<file path="config.mk">
export PLATFORM = ihp-sg13g2
export DESIGN_NAME = core_ifetch
export DESIGN_NICKNAME = d
export VERILOG_FILES = /design/src/rtl/core_ifetch_pkg.sv /design/src/rtl/core_ifetch_buf.sv /design/src/rtl/core_ifetch.sv
export SDC_FILE = /design/constraint.sdc
export NUM_CORES = 1
export LEC_CHECK = 0
export BUFFER_PORTS_ARGS = -buffer_cell sg13g2_buf_4
export CORE_MARGIN = 22
export CORE_UTILIZATION = 60
export CTS_BUF_LIST = sg13g2_buf_16
export DETAILED_ROUTE_END_ITERATION = 10
export PLACE_DENSITY = 0.87
export SLEW_MARGIN = 25
export SYNTH_ARGS = -nofsm -noshare
export SYNTH_HDL_FRONTEND = slang
export SYNTH_SLANG_ARGS = --single-unit
</file>
<file path="constraint.sdc">
create_clock -name clk -period 3.58 [get_ports clk]
set_input_delay 0.716 -clock clk [delete_from_list [all_inputs] [get_ports clk]]
set_output_delay 0.716 -clock clk [all_outputs]
set_load 0.02 [all_outputs]
</file>
<file path="src/rtl/core_ifetch_pkg.sv">
// Shared definitions for the instruction fetch stage: bus widths, NOP encoding,
// PC step, default reset PC and the buffer entry layout.
package core_ifetch_pkg;

    localparam int unsigned InstAddressBus = 32;
    localparam int unsigned InstByteBus    = 32;
    localparam int unsigned InstByteWidth  = 32;

    localparam logic [InstAddressBus-1:0] PcIncr   = InstAddressBus'(InstByteWidth / 8);
    localparam logic [InstAddressBus-1:0] ResetPC  = 32'h0000_0000;
    localparam logic [InstByteBus-1:0]    INST_NOP = 32'h0000_0013;

    typedef struct packed {
        logic [InstAddressBus-1:0] addr;
        logic [InstByteBus-1:0]    data;
        logic                      filled;
    } if_entry_t;

    function automatic logic [InstAddressBus-1:0] align_pc(input logic [InstAddressBus-1:0] a);
        return {a[InstAddressBus-1:2], 2'b00};
    endfunction

endpackage

</file>
<file path="src/rtl/core_ifetch_buf.sv">
// In-order fetch entry buffer: allocation/fill/read pointers, occupancy
// counters and the count of in-flight responses to be discarded.
module core_if_buf
    import core_ifetch_pkg::*;
#(
    parameter logic [31:0] RESET_PC  = ResetPC,
    parameter int unsigned BUF_DEPTH = 2
) (
    input  logic                               clk,
    input  logic                               rst,
    input  logic                               alloc,
    input  logic [InstAddressBus-1:0]          alloc_addr,
    input  logic                               rsp_valid,
    input  logic [InstByteBus-1:0]             rsp_data,
    input  logic                               rsp_bypass,
    input  logic                               pop,
    input  logic                               flush,
    output logic                               head_filled,
    output logic [InstAddressBus-1:0]          head_addr,
    output logic [InstByteBus-1:0]             head_data,
    output logic [$clog2(BUF_DEPTH+1)-1:0]     alloc_cnt,
    output logic [$clog2(BUF_DEPTH+1)-1:0]     drop_cnt
);

    localparam int unsigned PW = $clog2(BUF_DEPTH);
    localparam int unsigned CW = $clog2(BUF_DEPTH + 1);

    if_entry_t       ent [BUF_DEPTH];
    logic [PW-1:0]   alloc_ptr, fill_ptr, rd_ptr;
    logic [CW-1:0]   unfilled_cnt;
    logic            rsp_take;

    assign rsp_take    = rsp_valid && (drop_cnt == '0);
    assign head_filled = ent[rd_ptr].filled;
    assign head_addr   = ent[rd_ptr].addr;
    assign head_data   = ent[rd_ptr].data;

    always_ff @(posedge clk or negedge rst) begin
        if (!rst) begin
            alloc_ptr    <= '0;
            fill_ptr     <= '0;
            rd_ptr       <= '0;
            alloc_cnt    <= '0;
            unfilled_cnt <= '0;
            drop_cnt     <= '0;
            for (int unsigned i = 0; i < BUF_DEPTH; i++) begin
                ent[PW'(i)] <= '{addr: RESET_PC, data: INST_NOP, filled: 1'b0};
            end
        end else if (flush) begin
            alloc_ptr    <= '0;
            fill_ptr     <= '0;
            rd_ptr       <= '0;
            alloc_cnt    <= '0;
            unfilled_cnt <= '0;
            // every unfilled entry still has a response on its way; the one arriving now is already gone
            drop_cnt     <= drop_cnt + unfilled_cnt - CW'(rsp_valid);
            for (int unsigned i = 0; i < BUF_DEPTH; i++) begin
                ent[PW'(i)].filled <= 1'b0;
            end
        end else begin
            if (rsp_valid && (drop_cnt != '0)) begin
                drop_cnt <= drop_cnt - 1'b1;
            end
            if (rsp_take) begin
                ent[fill_ptr].data   <= rsp_data;
                ent[fill_ptr].filled <= !rsp_bypass;
                fill_ptr             <= fill_ptr + 1'b1;
            end
            if (pop) begin
                ent[rd_ptr].filled <= 1'b0;
                rd_ptr             <= rd_ptr + 1'b1;
            end
            if (alloc) begin
                ent[alloc_ptr].addr   <= alloc_addr;
                ent[alloc_ptr].filled <= 1'b0;
                alloc_ptr             <= alloc_ptr + 1'b1;
            end
            alloc_cnt    <= alloc_cnt + CW'(alloc) - CW'(pop);
            unfilled_cnt <= unfilled_cnt + CW'(alloc) - CW'(rsp_take);
        end
    end

endmodule

</file>
<file path="src/rtl/core_ifetch.sv">
// Instruction fetch stage: PC, request gating, redirect handling.
// Define IF_BYPASS_EN to forward a head response straight to decode in the same cycle.
module core_ifetch
    import core_ifetch_pkg::*;
#(
    parameter logic [31:0] RESET_PC  = ResetPC,
    parameter int unsigned BUF_DEPTH = 2
) (
    input  logic                      clk,
    input  logic                      rst,
    output logic                      imem_req_valid_out,
    input  logic                      imem_req_ready_in,
    output logic [InstAddressBus-1:0] imem_req_addr_out,
    input  logic                      imem_rsp_valid_in,
    input  logic [InstByteBus-1:0]    imem_rsp_data_in,
    input  logic                      jump_en_in,
    input  logic [InstAddressBus-1:0] jump_addr_in,
    output logic                      inst_valid_out,
    input  logic                      inst_ready_in,
    output logic [InstByteBus-1:0]    inst_out,
    output logic [InstAddressBus-1:0] inst_addr_out
);

    localparam int unsigned CW = $clog2(BUF_DEPTH + 1);

    logic [InstAddressBus-1:0] pc_q;
    logic [CW-1:0]             alloc_cnt, drop_cnt;
    logic                      head_filled;
    logic [InstAddressBus-1:0] head_addr;
    logic [InstByteBus-1:0]    head_data;
    logic                      accept, pop, bypass;

    // held low while reset is asserted so the interface is quiet during reset
    assign imem_req_valid_out = rst && !jump_en_in
                                && (({1'b0, alloc_cnt} + {1'b0, drop_cnt}) < (CW+1)'(BUF_DEPTH));
    assign imem_req_addr_out  = pc_q;
    assign accept             = imem_req_valid_out && imem_req_ready_in;

`ifdef IF_BYPASS_EN
    assign bypass = !head_filled && (drop_cnt == '0) && imem_rsp_valid_in && !jump_en_in;
`else
    assign bypass = 1'b0;
`endif

    assign inst_valid_out = (head_filled || bypass) && !jump_en_in;
    assign inst_out       = !inst_valid_out ? INST_NOP :
                            head_filled     ? head_data : imem_rsp_data_in;
    assign inst_addr_out  = head_addr;
    assign pop            = inst_valid_out && inst_ready_in;

    always_ff @(posedge clk or negedge rst) begin
        if (!rst) begin
            pc_q <= RESET_PC;
        end else if (jump_en_in) begin
            pc_q <= align_pc(jump_addr_in);
        end else if (accept) begin
            pc_q <= pc_q + PcIncr;
        end
    end

    core_if_buf #(
        .RESET_PC  (RESET_PC),
        .BUF_DEPTH (BUF_DEPTH)
    ) u_buf (
        .clk         (clk),
        .rst         (rst),
        .alloc       (accept),
        .alloc_addr  (pc_q),
        .rsp_valid   (imem_rsp_valid_in),
        .rsp_data    (imem_rsp_data_in),
        .rsp_bypass  (bypass && inst_ready_in),
        .pop         (pop),
        .flush       (jump_en_in),
        .head_filled (head_filled),
        .head_addr   (head_addr),
        .head_data   (head_data),
        .alloc_cnt   (alloc_cnt),
        .drop_cnt    (drop_cnt)
    );

endmodule

</file>
==> reports/results.ini, run 1 <==
[finish]
diodes=0
final_cell_mix=dfrbpq_1 (165), buf_4 (161), mux2_1 (154)
area_growth_pct=30.2
nets=1052
finalNonFillerCells=985
drive_above_1_share=0.220
fin_util=0.797
fin_area_sq_um=19500
layout_commonest_cell=dfrbpq_1

[yosys]
yosys.area.top_type=dfrbpq_1
ys.flop_type=dfrbpq_1
synth_area_leaders=dfrbpq_1 (54%), mux2_1 (19%), nor2_1 (2.8%)
yosysSeqAreaShare=0.541
synth_compound_area_frac=0.0661
yosys_warnings=1
synth_mux_area_frac=0.190
synth_simple_gate_area_frac=0.133
synth_comb_area_leader=multiplexers
synthXorXnorAreaFrac=0.0155
synth.cell_area_sq_um=14900
ys_ff_latch=165
yosysUniqueCellTypes=37
netlist.area_leader.share=0.541
synthCells=746
avgSynthCellArea_sq_um=20.0

[timing]
tightest_slew_ns=0.393
relSlewSlack=0.843
rsz0062_at_grt=no
finalSetupViolCount=0
max_freq_mhz=406
min_period_over_period=0.688
fanout_violations=1
setup_tns_ns=0
finClkSkew_ns=0.0209
final_max_slew_viol_count=0
min_period_ns=2.46
hold_viol_final=0

[pwr]
p_per_area_nw_per_um2=414
ir_drop_v=0.00521
clockPowerShare=0.338
total_power_mw=8.05
p_int_mw=6.32
swShare=0.216
comb_power_share=0.196
power_switching_mw=1.74
cellLeakagePower_nw=517
sequentialPowerShare=0.466

[grt]
grt_max_degree=17
antenna_found_initial=0
grt_pass1_wl_mm=51.2
grt_pass1_vias=6757
overflow=0
grt_usage=0.108

[place]
gp_congestion=0.585
place_area_sq_um=17200
dp_cells=931
dp_hpwl_mm=23.4
io_buffers=161

[critical_path]
r2r_end=u_buf.ent[109]
critPathKind=input port to output port
start_kind=input port
worstSetupEndpointType=output port
worstReg2RegStart=u_buf.drop_cnt[1]
rr_worst_depth=6
cp_max_fo=8
reg2reg_slack_ns=1.73
cp.required_ns=2.86
cp.arrival_ns=1.75

[hold_path]
min-delay-start=u_buf.ent[1]
hold_path_depth=2
hp-class=register to register
hold_end=u_buf.ent[1]

[flow_run]
cap_violations=0

[drt]
drt_iter0_drc=525
dr_total_vias=6526
routed_wl_mm=33.1
dr.pass1.iters=5
drc_errors=0
avgViaCountPerCell=6.63
ant_nets=0
wl_per_cell_um=33.6

[cts]
hold_buffers=0
htreeDepth=5
cts_root_buf=buf_16
post-cts-setup-buffers=0
post_cts_resize_count=0
cts_max_path_buffers=3
cts_buffers=49
path_clk_slew_ns=0.02
clock_sinks=165
cts_tree=built
clock_latency_ns=0.30

[die]
start_util=0.612
boundaryPins=168
dieHeight_um=202
num_rows=41
die_x_um=202
dieArea_sq_um=40700
n_tap_cell=0
core_area_sq_um=24400

[status]
violations=fanout limit
status=finished, violations left

-- synthesized netlist by cell type, types with 2 or more instances --
cell type	number
nor2b_1	37
buf_8	6
and2_1	10
nand4_1	11
xnor2_1	5
nand3b_1	4
nor3_1	6
buf_2	16
o21ai_1	36
a221oi_1	2
and3_1	2
buf_4	12
inv_1	13
a21oi_1	43
nand3_1	27
a21o_1	2
nand2_1	48
nor4_2	2
dfrbpq_1	165
or3_1	3
or4_1	4
mux2_1	154
nor2_1	58
and4_1	2
a22oi_1	20
nor4_1	3
buf_1	33
xor2_1	11
nand2b_1	3
-- cells by family (layout without fill, tap and decap cells) --
group	count (synthesis)	in the layout
AO/OA/AOI/OAI	103	103
flip-flops	165	165
AND/OR/NAND/NOR	225	225
buffers and inverters	81	317
other	1	4
XOR/XNOR	16	16
multiplexers	155	155
-- final cells by class --
| class | count | area, sq um |
|---|---|---|
| clock buffers | 49 | 2220 |
| clock inverters | 5 | 27.2 |
| fillers | 803 | 4950 |
| inverters | 13 | 70.8 |
| multi-input cells | 499 | 6030 |
| flip-flops and latches | 165 | 8080 |
| tie cells | 4 | 29.0 |
| repair buffers | 250 | 2980 |
-- critical path, cell delays in order --
cell,delay (ns)
buf_4,0.07
inv_1,0.15
nand2_1,0.19
buf_1,0.18
buf_1,0.18
nor2_1,0.12
buf_4,0.13
-- registers in the layout (all words and copies together) (netlist names) --
signal              flops
u_buf.alloc_cnt         2
u_buf.alloc_ptr         1
u_buf.fill_ptr          1
u_buf.unfilled_cnt      2
u_buf.rd_ptr            1
u_buf.drop_cnt          2
imem_req_addr_out      30
u_buf.ent             126
-- power by group through the flow --
stage | Combinational, mW | Clock [mW] | Sequential, mW
after global placement | 1.50 | 0 | 3.70
final | 1.58 | 2.72 | 3.75
after CTS | 1.59 | 2.72 | 3.75
after global routing | 1.70 | 2.81 | 3.81
after floorplan | 1.04 | 0 | 3.64
after detailed placement | 1.54 | 0 | 3.74
-- metal layers --
layer | wire [um] | global-route usage
Metal3 | 14200 | 0.162
Metal2 | 17700 | 0.286
Metal5 | 0 | 0
Metal4 | 1140 | 0
-- per-stage QoR --
| step | setup slack (ns) | hold slack [ns] |
|---|---|---|
| 2_1_floorplan | 1.39 | 0.263 |
| 6_report | 1.12 | 0.292 |
| 4_1_cts | 1.11 | 0.291 |
| 3_5_place_dp | 1.09 | 0.283 |
| 3_3_place_gp | 1.17 | 0.273 |
| 5_1_grt | 0.989 | 0.304 |
-- how the worst max path moves through the flow --
stage	startpoint	end	slack [ns]	cells after the start
after floorplan	jump_en_in	inst_out[21]	1.39	6
after global placement	jump_en_in	inst_out[16]	1.17	7
after detailed placement	rst	u_buf.ent[113]	1.09	7
after CTS	jump_en_in	inst_out[15]	1.11	7
after global routing	jump_en_in	inst_out[15]	0.99	7
final	jump_en_in	inst_out[15]	1.12	7
No activity file was read; power rests on OpenSTA's default activity.
==> inputs of run 2 (changes only) <==
--- a/config.mk
+++ b/config.mk
@@ -7,10 +7,10 @@
 export LEC_CHECK = 0
 export BUFFER_PORTS_ARGS = -buffer_cell sg13g2_buf_4
 export CORE_MARGIN = 22
-export CORE_UTILIZATION = 60
+export CORE_UTILIZATION = 51
 export CTS_BUF_LIST = sg13g2_buf_16
 export DETAILED_ROUTE_END_ITERATION = 10
-export PLACE_DENSITY = 0.87
+export PLACE_DENSITY = 0.79
 export SLEW_MARGIN = 25
 export SYNTH_ARGS = -nofsm -noshare
 export SYNTH_HDL_FRONTEND = slang
==> constraint.sdc (replaced) <==
create_clock -name clk -period 2.2 [get_ports clk]
set_input_delay 0.44 -clock clk [delete_from_list [all_inputs] [get_ports clk]]
set_output_delay 0.44 -clock clk [all_outputs]
set_load 0.02 [all_outputs]
==> run 2 against run 1 <==
Effect of this change:
- the run still ends with fanout limit unresolved
- register-to-register slack lost 1.1 ns
- critical endpoint is now inst_out[20]
- non-clock buffer count grew 3
- global-route usage shrank 2.1 points
- worst hold slack lost 0.0073 ns
- wire length shrank 9.5%
- flip-flop and latch count is the same
- clock skew shrank 0.014 ns
- core utilization shrank 13 points
- setup slack lost 0.95 ns
- clock power grew 62%
- count of clock-buffer cells in the layout is the same
- combinational power grew 58%
- largest power group unchanged
==> reports/results.ini, run 2 (synthesis gave the netlist of run 1 again) <==
[cts]
path_clk_slew_ns=0.02  ; about the same
cts_buffers=49  ; unchanged
cts_max_path_buffers=3  ; unchanged
htreeDepth=5  ; unchanged
post-cts-setup-buffers=0  ; unchanged
cts_tree=built
clock_latency_ns=0.29  ; about the same
cts_root_buf=buf_16
hold_buffers=0  ; unchanged
post_cts_resize_count=0  ; unchanged
clock_sinks=165  ; unchanged

[grt]
grt_pass1_vias=6339  ; -6.2%
overflow=0  ; unchanged
grt_usage=0.0869  ; -0.0215
grt_pass1_wl_mm=45.6  ; -11%
antenna_found_initial=0  ; unchanged
grt_max_degree=17  ; unchanged

[hold_path]
min-delay-start=u_buf.ent[2]
hp-class=register to register

[drt]
drt_iter0_drc=327  ; -38%
dr_total_vias=6011  ; -7.9%
routed_wl_mm=30.0  ; -9.5%
drc_errors=0  ; unchanged
avgViaCountPerCell=6.08  ; -8.2%
ant_nets=0  ; unchanged
dr.pass1.iters=4  ; -1
wl_per_cell_um=30.3  ; -9.8%

[critical_path]
crit_start=u_buf.rd_ptr
critPathSlowestCell=dfrbpq_1
start_kind=register
worstSetupEndpointType=output port
path_common_cell=buf_1
critPathKind=register to output port
cp_cell_sequence=buf_2, buf_1, buf_1, buf_1, a21oi_1, nor2_1, buf_4
cp.arrival_ns=1.60  ; -0.15 ns
slowest_delay_ns=0.28  ; +0.09 ns
cp.required_ns=1.76  ; -1.10 ns
worstReg2RegStart=imem_req_addr_out[3]
cp_max_fo=8  ; unchanged

[timing]
final_max_slew_viol_count=0  ; unchanged
relSlewSlack=0.856  ; +0.0123
rsz0062_at_grt=no
fanout_violations=1  ; unchanged
finalSetupViolCount=0  ; unchanged
tightest_slew_ns=0.362  ; -0.0308 ns
hold_viol_final=0  ; unchanged
setup_tns_ns=0  ; unchanged
finClkSkew_ns=0.00681  ; -0.0141 ns
min_period_ns=2.04
max_freq_mhz=491
min_period_over_period=0.926

[finish]
fin_util=0.670  ; -0.127
diodes=0  ; unchanged
area_growth_pct=30.4
drive_above_1_share=0.225  ; +0.00439
fin_area_sq_um=19500  ; +0.19%
final_cell_mix=dfrbpq_1 (165), buf_4 (162), mux2_1 (154)
regMostFlops=u_buf.ent
largest_register_ffs=126  ; unchanged
nets=1055  ; +0.29%
finalNonFillerCells=988  ; +0.30%
layout_commonest_cell=dfrbpq_1

[place]
io_buffers=161  ; unchanged
dp_hpwl_mm=22.7  ; -3.1%
dp_cells=934  ; +0.32%
gp_congestion=0.558  ; -4.7%
place_area_sq_um=17200  ; +0.21%

[pwr]
ir_drop_v=0.00977  ; +87%
p_per_area_nw_per_um2=665  ; +61%
cellLeakagePower_nw=783  ; +52%

[die]
die_x_um=215  ; +6.6%
dieHeight_um=215  ; +6.6%
n_tap_cell=0  ; unchanged
boundaryPins=168  ; unchanged
start_util=0.514  ; -0.0983
dieArea_sq_um=46300  ; +14%
num_rows=45  ; +9.8%
core_area_sq_um=29100  ; +19%

[status]
violations=fanout limit
status=finished, violations left

[flow_run]
cap_violations=0  ; unchanged

==> run 2: per-stage QoR <==
step	power [mW]	hold slack (ns)	setup WS, ns
6_report	13.0	0.284	0.164
3_5_place_dp	8.57	0.281	0.376
2_1_floorplan	7.61	0.263	0.565
5_1_grt	13.4	0.284	0.00613
4_1_cts	13.0	0.285	0.133
3_3_place_gp	8.49	0.274	0.392
==> run 2: power breakdown <==
group          total (mW)  switching [mW]  internal, mW
combinational        2.49            1.04          1.45
clock                4.40            1.17          3.23
sequential           6.07           0.470          5.60
==> run 2: final timing paths <==
check                                         to  slack [ns]  cells after the start
max in group asynchronous          u_buf.ent[47]        0.69                      6
min in group asynchronous         u_buf.ent[124]        0.38                      1
setup reg to reg           imem_req_addr_out[26]        0.64                      6
hold / removal                      u_buf.ent[2]        0.28                      2
setup / recovery                    inst_out[20]        0.16                      7
hold reg to reg                     u_buf.ent[2]        0.28                      2
==> run 2: critical path, delay by kind of cell, from the launching register on <==
family          cells  cell delay (ns)
buf+inv             5             0.86
flops               1             0.28
compound gates      1             0.09
simple gates        1             0.07
==> run 2: layout make-up <==
cell class,count,area [sq um]
fillers,1286,9580
clock inverters,5,27.2
inverters,13,70.8
flip-flops and latches,165,8080
repair buffers,253,3020
tie cells,4,29.0
clock buffers,49,2220
multi-input cells,499,6030
==> run 2: routing by layer <==
layer / vias up / wire length [um] / track usage
Metal1: 3197 / - / -
Metal2: 2717 / 16200 / 0.220
Metal3: 97 / 13300 / 0.135
Metal4: 0 / 536 / 0.00156
Metal5: - / 0 / 0
==> inputs of run 3 (changes only) <==
--- a/config.mk
+++ b/config.mk
@@ -10,7 +10,7 @@
 export CORE_UTILIZATION = 51
 export CTS_BUF_LIST = sg13g2_buf_16
 export DETAILED_ROUTE_END_ITERATION = 10
-export PLACE_DENSITY = 0.79
+export PLACE_DENSITY = 0.9
 export SLEW_MARGIN = 25
 export SYNTH_ARGS = -nofsm -noshare
 export SYNTH_HDL_FRONTEND = slang
==> run 3 against run 2 <==
Effect of this change:
- the flow still finishes with violations (fanout limit)
- core utilization about the same
- sequential power barely moved
- combinational power grew 2%
- wire length grew 4.6%
==> reports/results.ini, run 3 (synthesis gave the netlist of run 1 again) <==
[finish]
area_growth_pct=30.5  ; about the same
nets=1056  ; +0.095%
largest_register_ffs=126  ; unchanged
drive_above_1_share=0.222  ; -0.00225
diodes=0  ; unchanged
final_cell_mix=dfrbpq_1 (165), buf_4 (161), mux2_1 (154)
regMostFlops=u_buf.ent
layout_commonest_cell=dfrbpq_1
fin_util=0.671  ; about the same

[timing]
finalSetupViolCount=0  ; unchanged
final_max_slew_viol_count=0  ; unchanged
fanout_violations=1  ; unchanged
tightest_slew_ns=0.411  ; +0.0488 ns
hold_viol_final=0  ; unchanged
min_period_ns=1.95  ; -0.0876 ns
finClkSkew_ns=0.0155  ; +0.00870 ns
setup_tns_ns=0  ; unchanged
max_freq_mhz=513  ; +4.5%
relSlewSlack=0.836  ; -0.0195
min_period_over_period=0.886  ; -0.0398
rsz0062_at_grt=no

[critical_path]
path_common_cell=buf_1
cp_cell_sequence=buf_1, buf_1, buf_1, buf_1, a21oi_1, nor2_1, buf_4
critPathKind=register to output port
cp.required_ns=1.76  ; about the same
start_kind=register
cp.depth=7  ; unchanged
cp_max_fo=8  ; unchanged
slowest_delay_ns=0.21  ; -0.07 ns
rr_worst_depth=6  ; unchanged
cpLargestDelayFamily=buffers and inverters
cp.arrival_ns=1.51  ; -0.09 ns
worstSetupEndpointType=output port
critPathSlowestCell=buf_1
crit_buf_inv=5  ; unchanged

[cts]
post_cts_resize_count=0  ; unchanged
cts_max_path_buffers=3  ; unchanged
clock_sinks=165  ; unchanged
path_clk_slew_ns=0.02  ; about the same
htreeDepth=5  ; unchanged
cts_buffers=49  ; unchanged
cts_tree=built
cts_root_buf=buf_16
clock_latency_ns=0.30  ; about the same
hold_buffers=0  ; unchanged
post-cts-setup-buffers=0  ; unchanged

[drt]
ant_nets=0  ; unchanged
drt_iter0_drc=401  ; +23%
wl_per_cell_um=31.7  ; +4.5%
avgViaCountPerCell=6.36  ; +4.6%
dr.pass1.iters=4  ; unchanged
drc_errors=0  ; unchanged
dr_total_vias=6294  ; +4.7%
routed_wl_mm=31.4  ; +4.6%

[flow_run]
cap_violations=0  ; unchanged

[place]
io_buffers=161  ; unchanged
dp_hpwl_mm=22.8  ; +0.74%
gp_congestion=0.553  ; -0.79%

[die]
boundaryPins=168  ; unchanged
start_util=0.514  ; unchanged
die_x_um=215  ; unchanged
num_rows=45  ; unchanged
dieArea_sq_um=46300  ; unchanged
core_area_sq_um=29100  ; unchanged
dieHeight_um=215  ; unchanged
n_tap_cell=0  ; unchanged

[grt]
grt_max_degree=17  ; unchanged
antenna_found_initial=0  ; unchanged
grt_usage=0.0909  ; +0.00405
grt_pass1_vias=6472  ; +2.1%
grt_pass1_wl_mm=47.4  ; +3.9%
overflow=0  ; unchanged

[pwr]
cellLeakagePower_nw=792  ; +1.1%
p_per_area_nw_per_um2=667  ; +0.30%
ir_drop_v=0.00794  ; -19%

[status]
violations=fanout limit
status=finished, violations left

[hold_path]
hold_path_depth=2  ; unchanged
hp-class=register to register

## run 3: stage by stage
stage	worst slack [ns]	hold WS, ns	cell area (sq um)	instances	power [mW]
detailed placement	0.331	0.279	17300	935	8.60
floorplan	0.565	0.263	15000	749	7.61
global placement	0.346	0.273	17300	935	8.49
finish	0.251	0.282	19500	989	13.0
global route	0.0623	0.256	19500	989	13.5
CTS	0.198	0.285	19500	989	13.1
## run 3: worst min-delay path: cells and delay by family (launching register included)
family | cells | cell delay [ns]
flops | 1 | 0.17
simple gates | 1 | 0.04
compound gates | 1 | 0.04
## run 3: worst paths after layout
check                                         to                  from  slack (ns)
max reg2reg                imem_req_addr_out[26]  imem_req_addr_out[3]        0.62
max in group asynchronous          u_buf.ent[95]                   rst        0.76
max                                 inst_out[14]          u_buf.rd_ptr        0.25
min reg2reg                         u_buf.ent[5]          u_buf.ent[5]        0.28
min                                 u_buf.ent[5]          u_buf.ent[5]        0.28
min in group asynchronous         u_buf.ent[108]                   rst        0.36
## run 3: final cells by class
| class | count | area (sq um) |
|---|---|---|
| Fill cell | 1240 | 9570 |
| Sequential cell | 165 | 8080 |
| Multi-Input combinational cell | 499 | 6030 |
| Timing Repair Buffer | 254 | 3030 |
| Clock buffer | 49 | 2220 |
| Inverter | 13 | 70.8 |
| Tie cell | 4 | 29.0 |
| Clock inverter | 5 | 27.2 |
## run 3: power by group
part           internal [mW]  switching, mW  total, mW
logic                   1.45           1.08       2.53
registers               5.60          0.472       6.07
clock network           3.23           1.17       4.40
## run 3: routing by layer
layer / track usage / vias up / routed length, um
Metal5: 0 / - / 0
Metal2: 0.237 / 2892 / 16500
Metal4: 0.00156 / 0 / 1080
Metal1: - / 3199 / -
Metal3: 0.137 / 203 / 13700
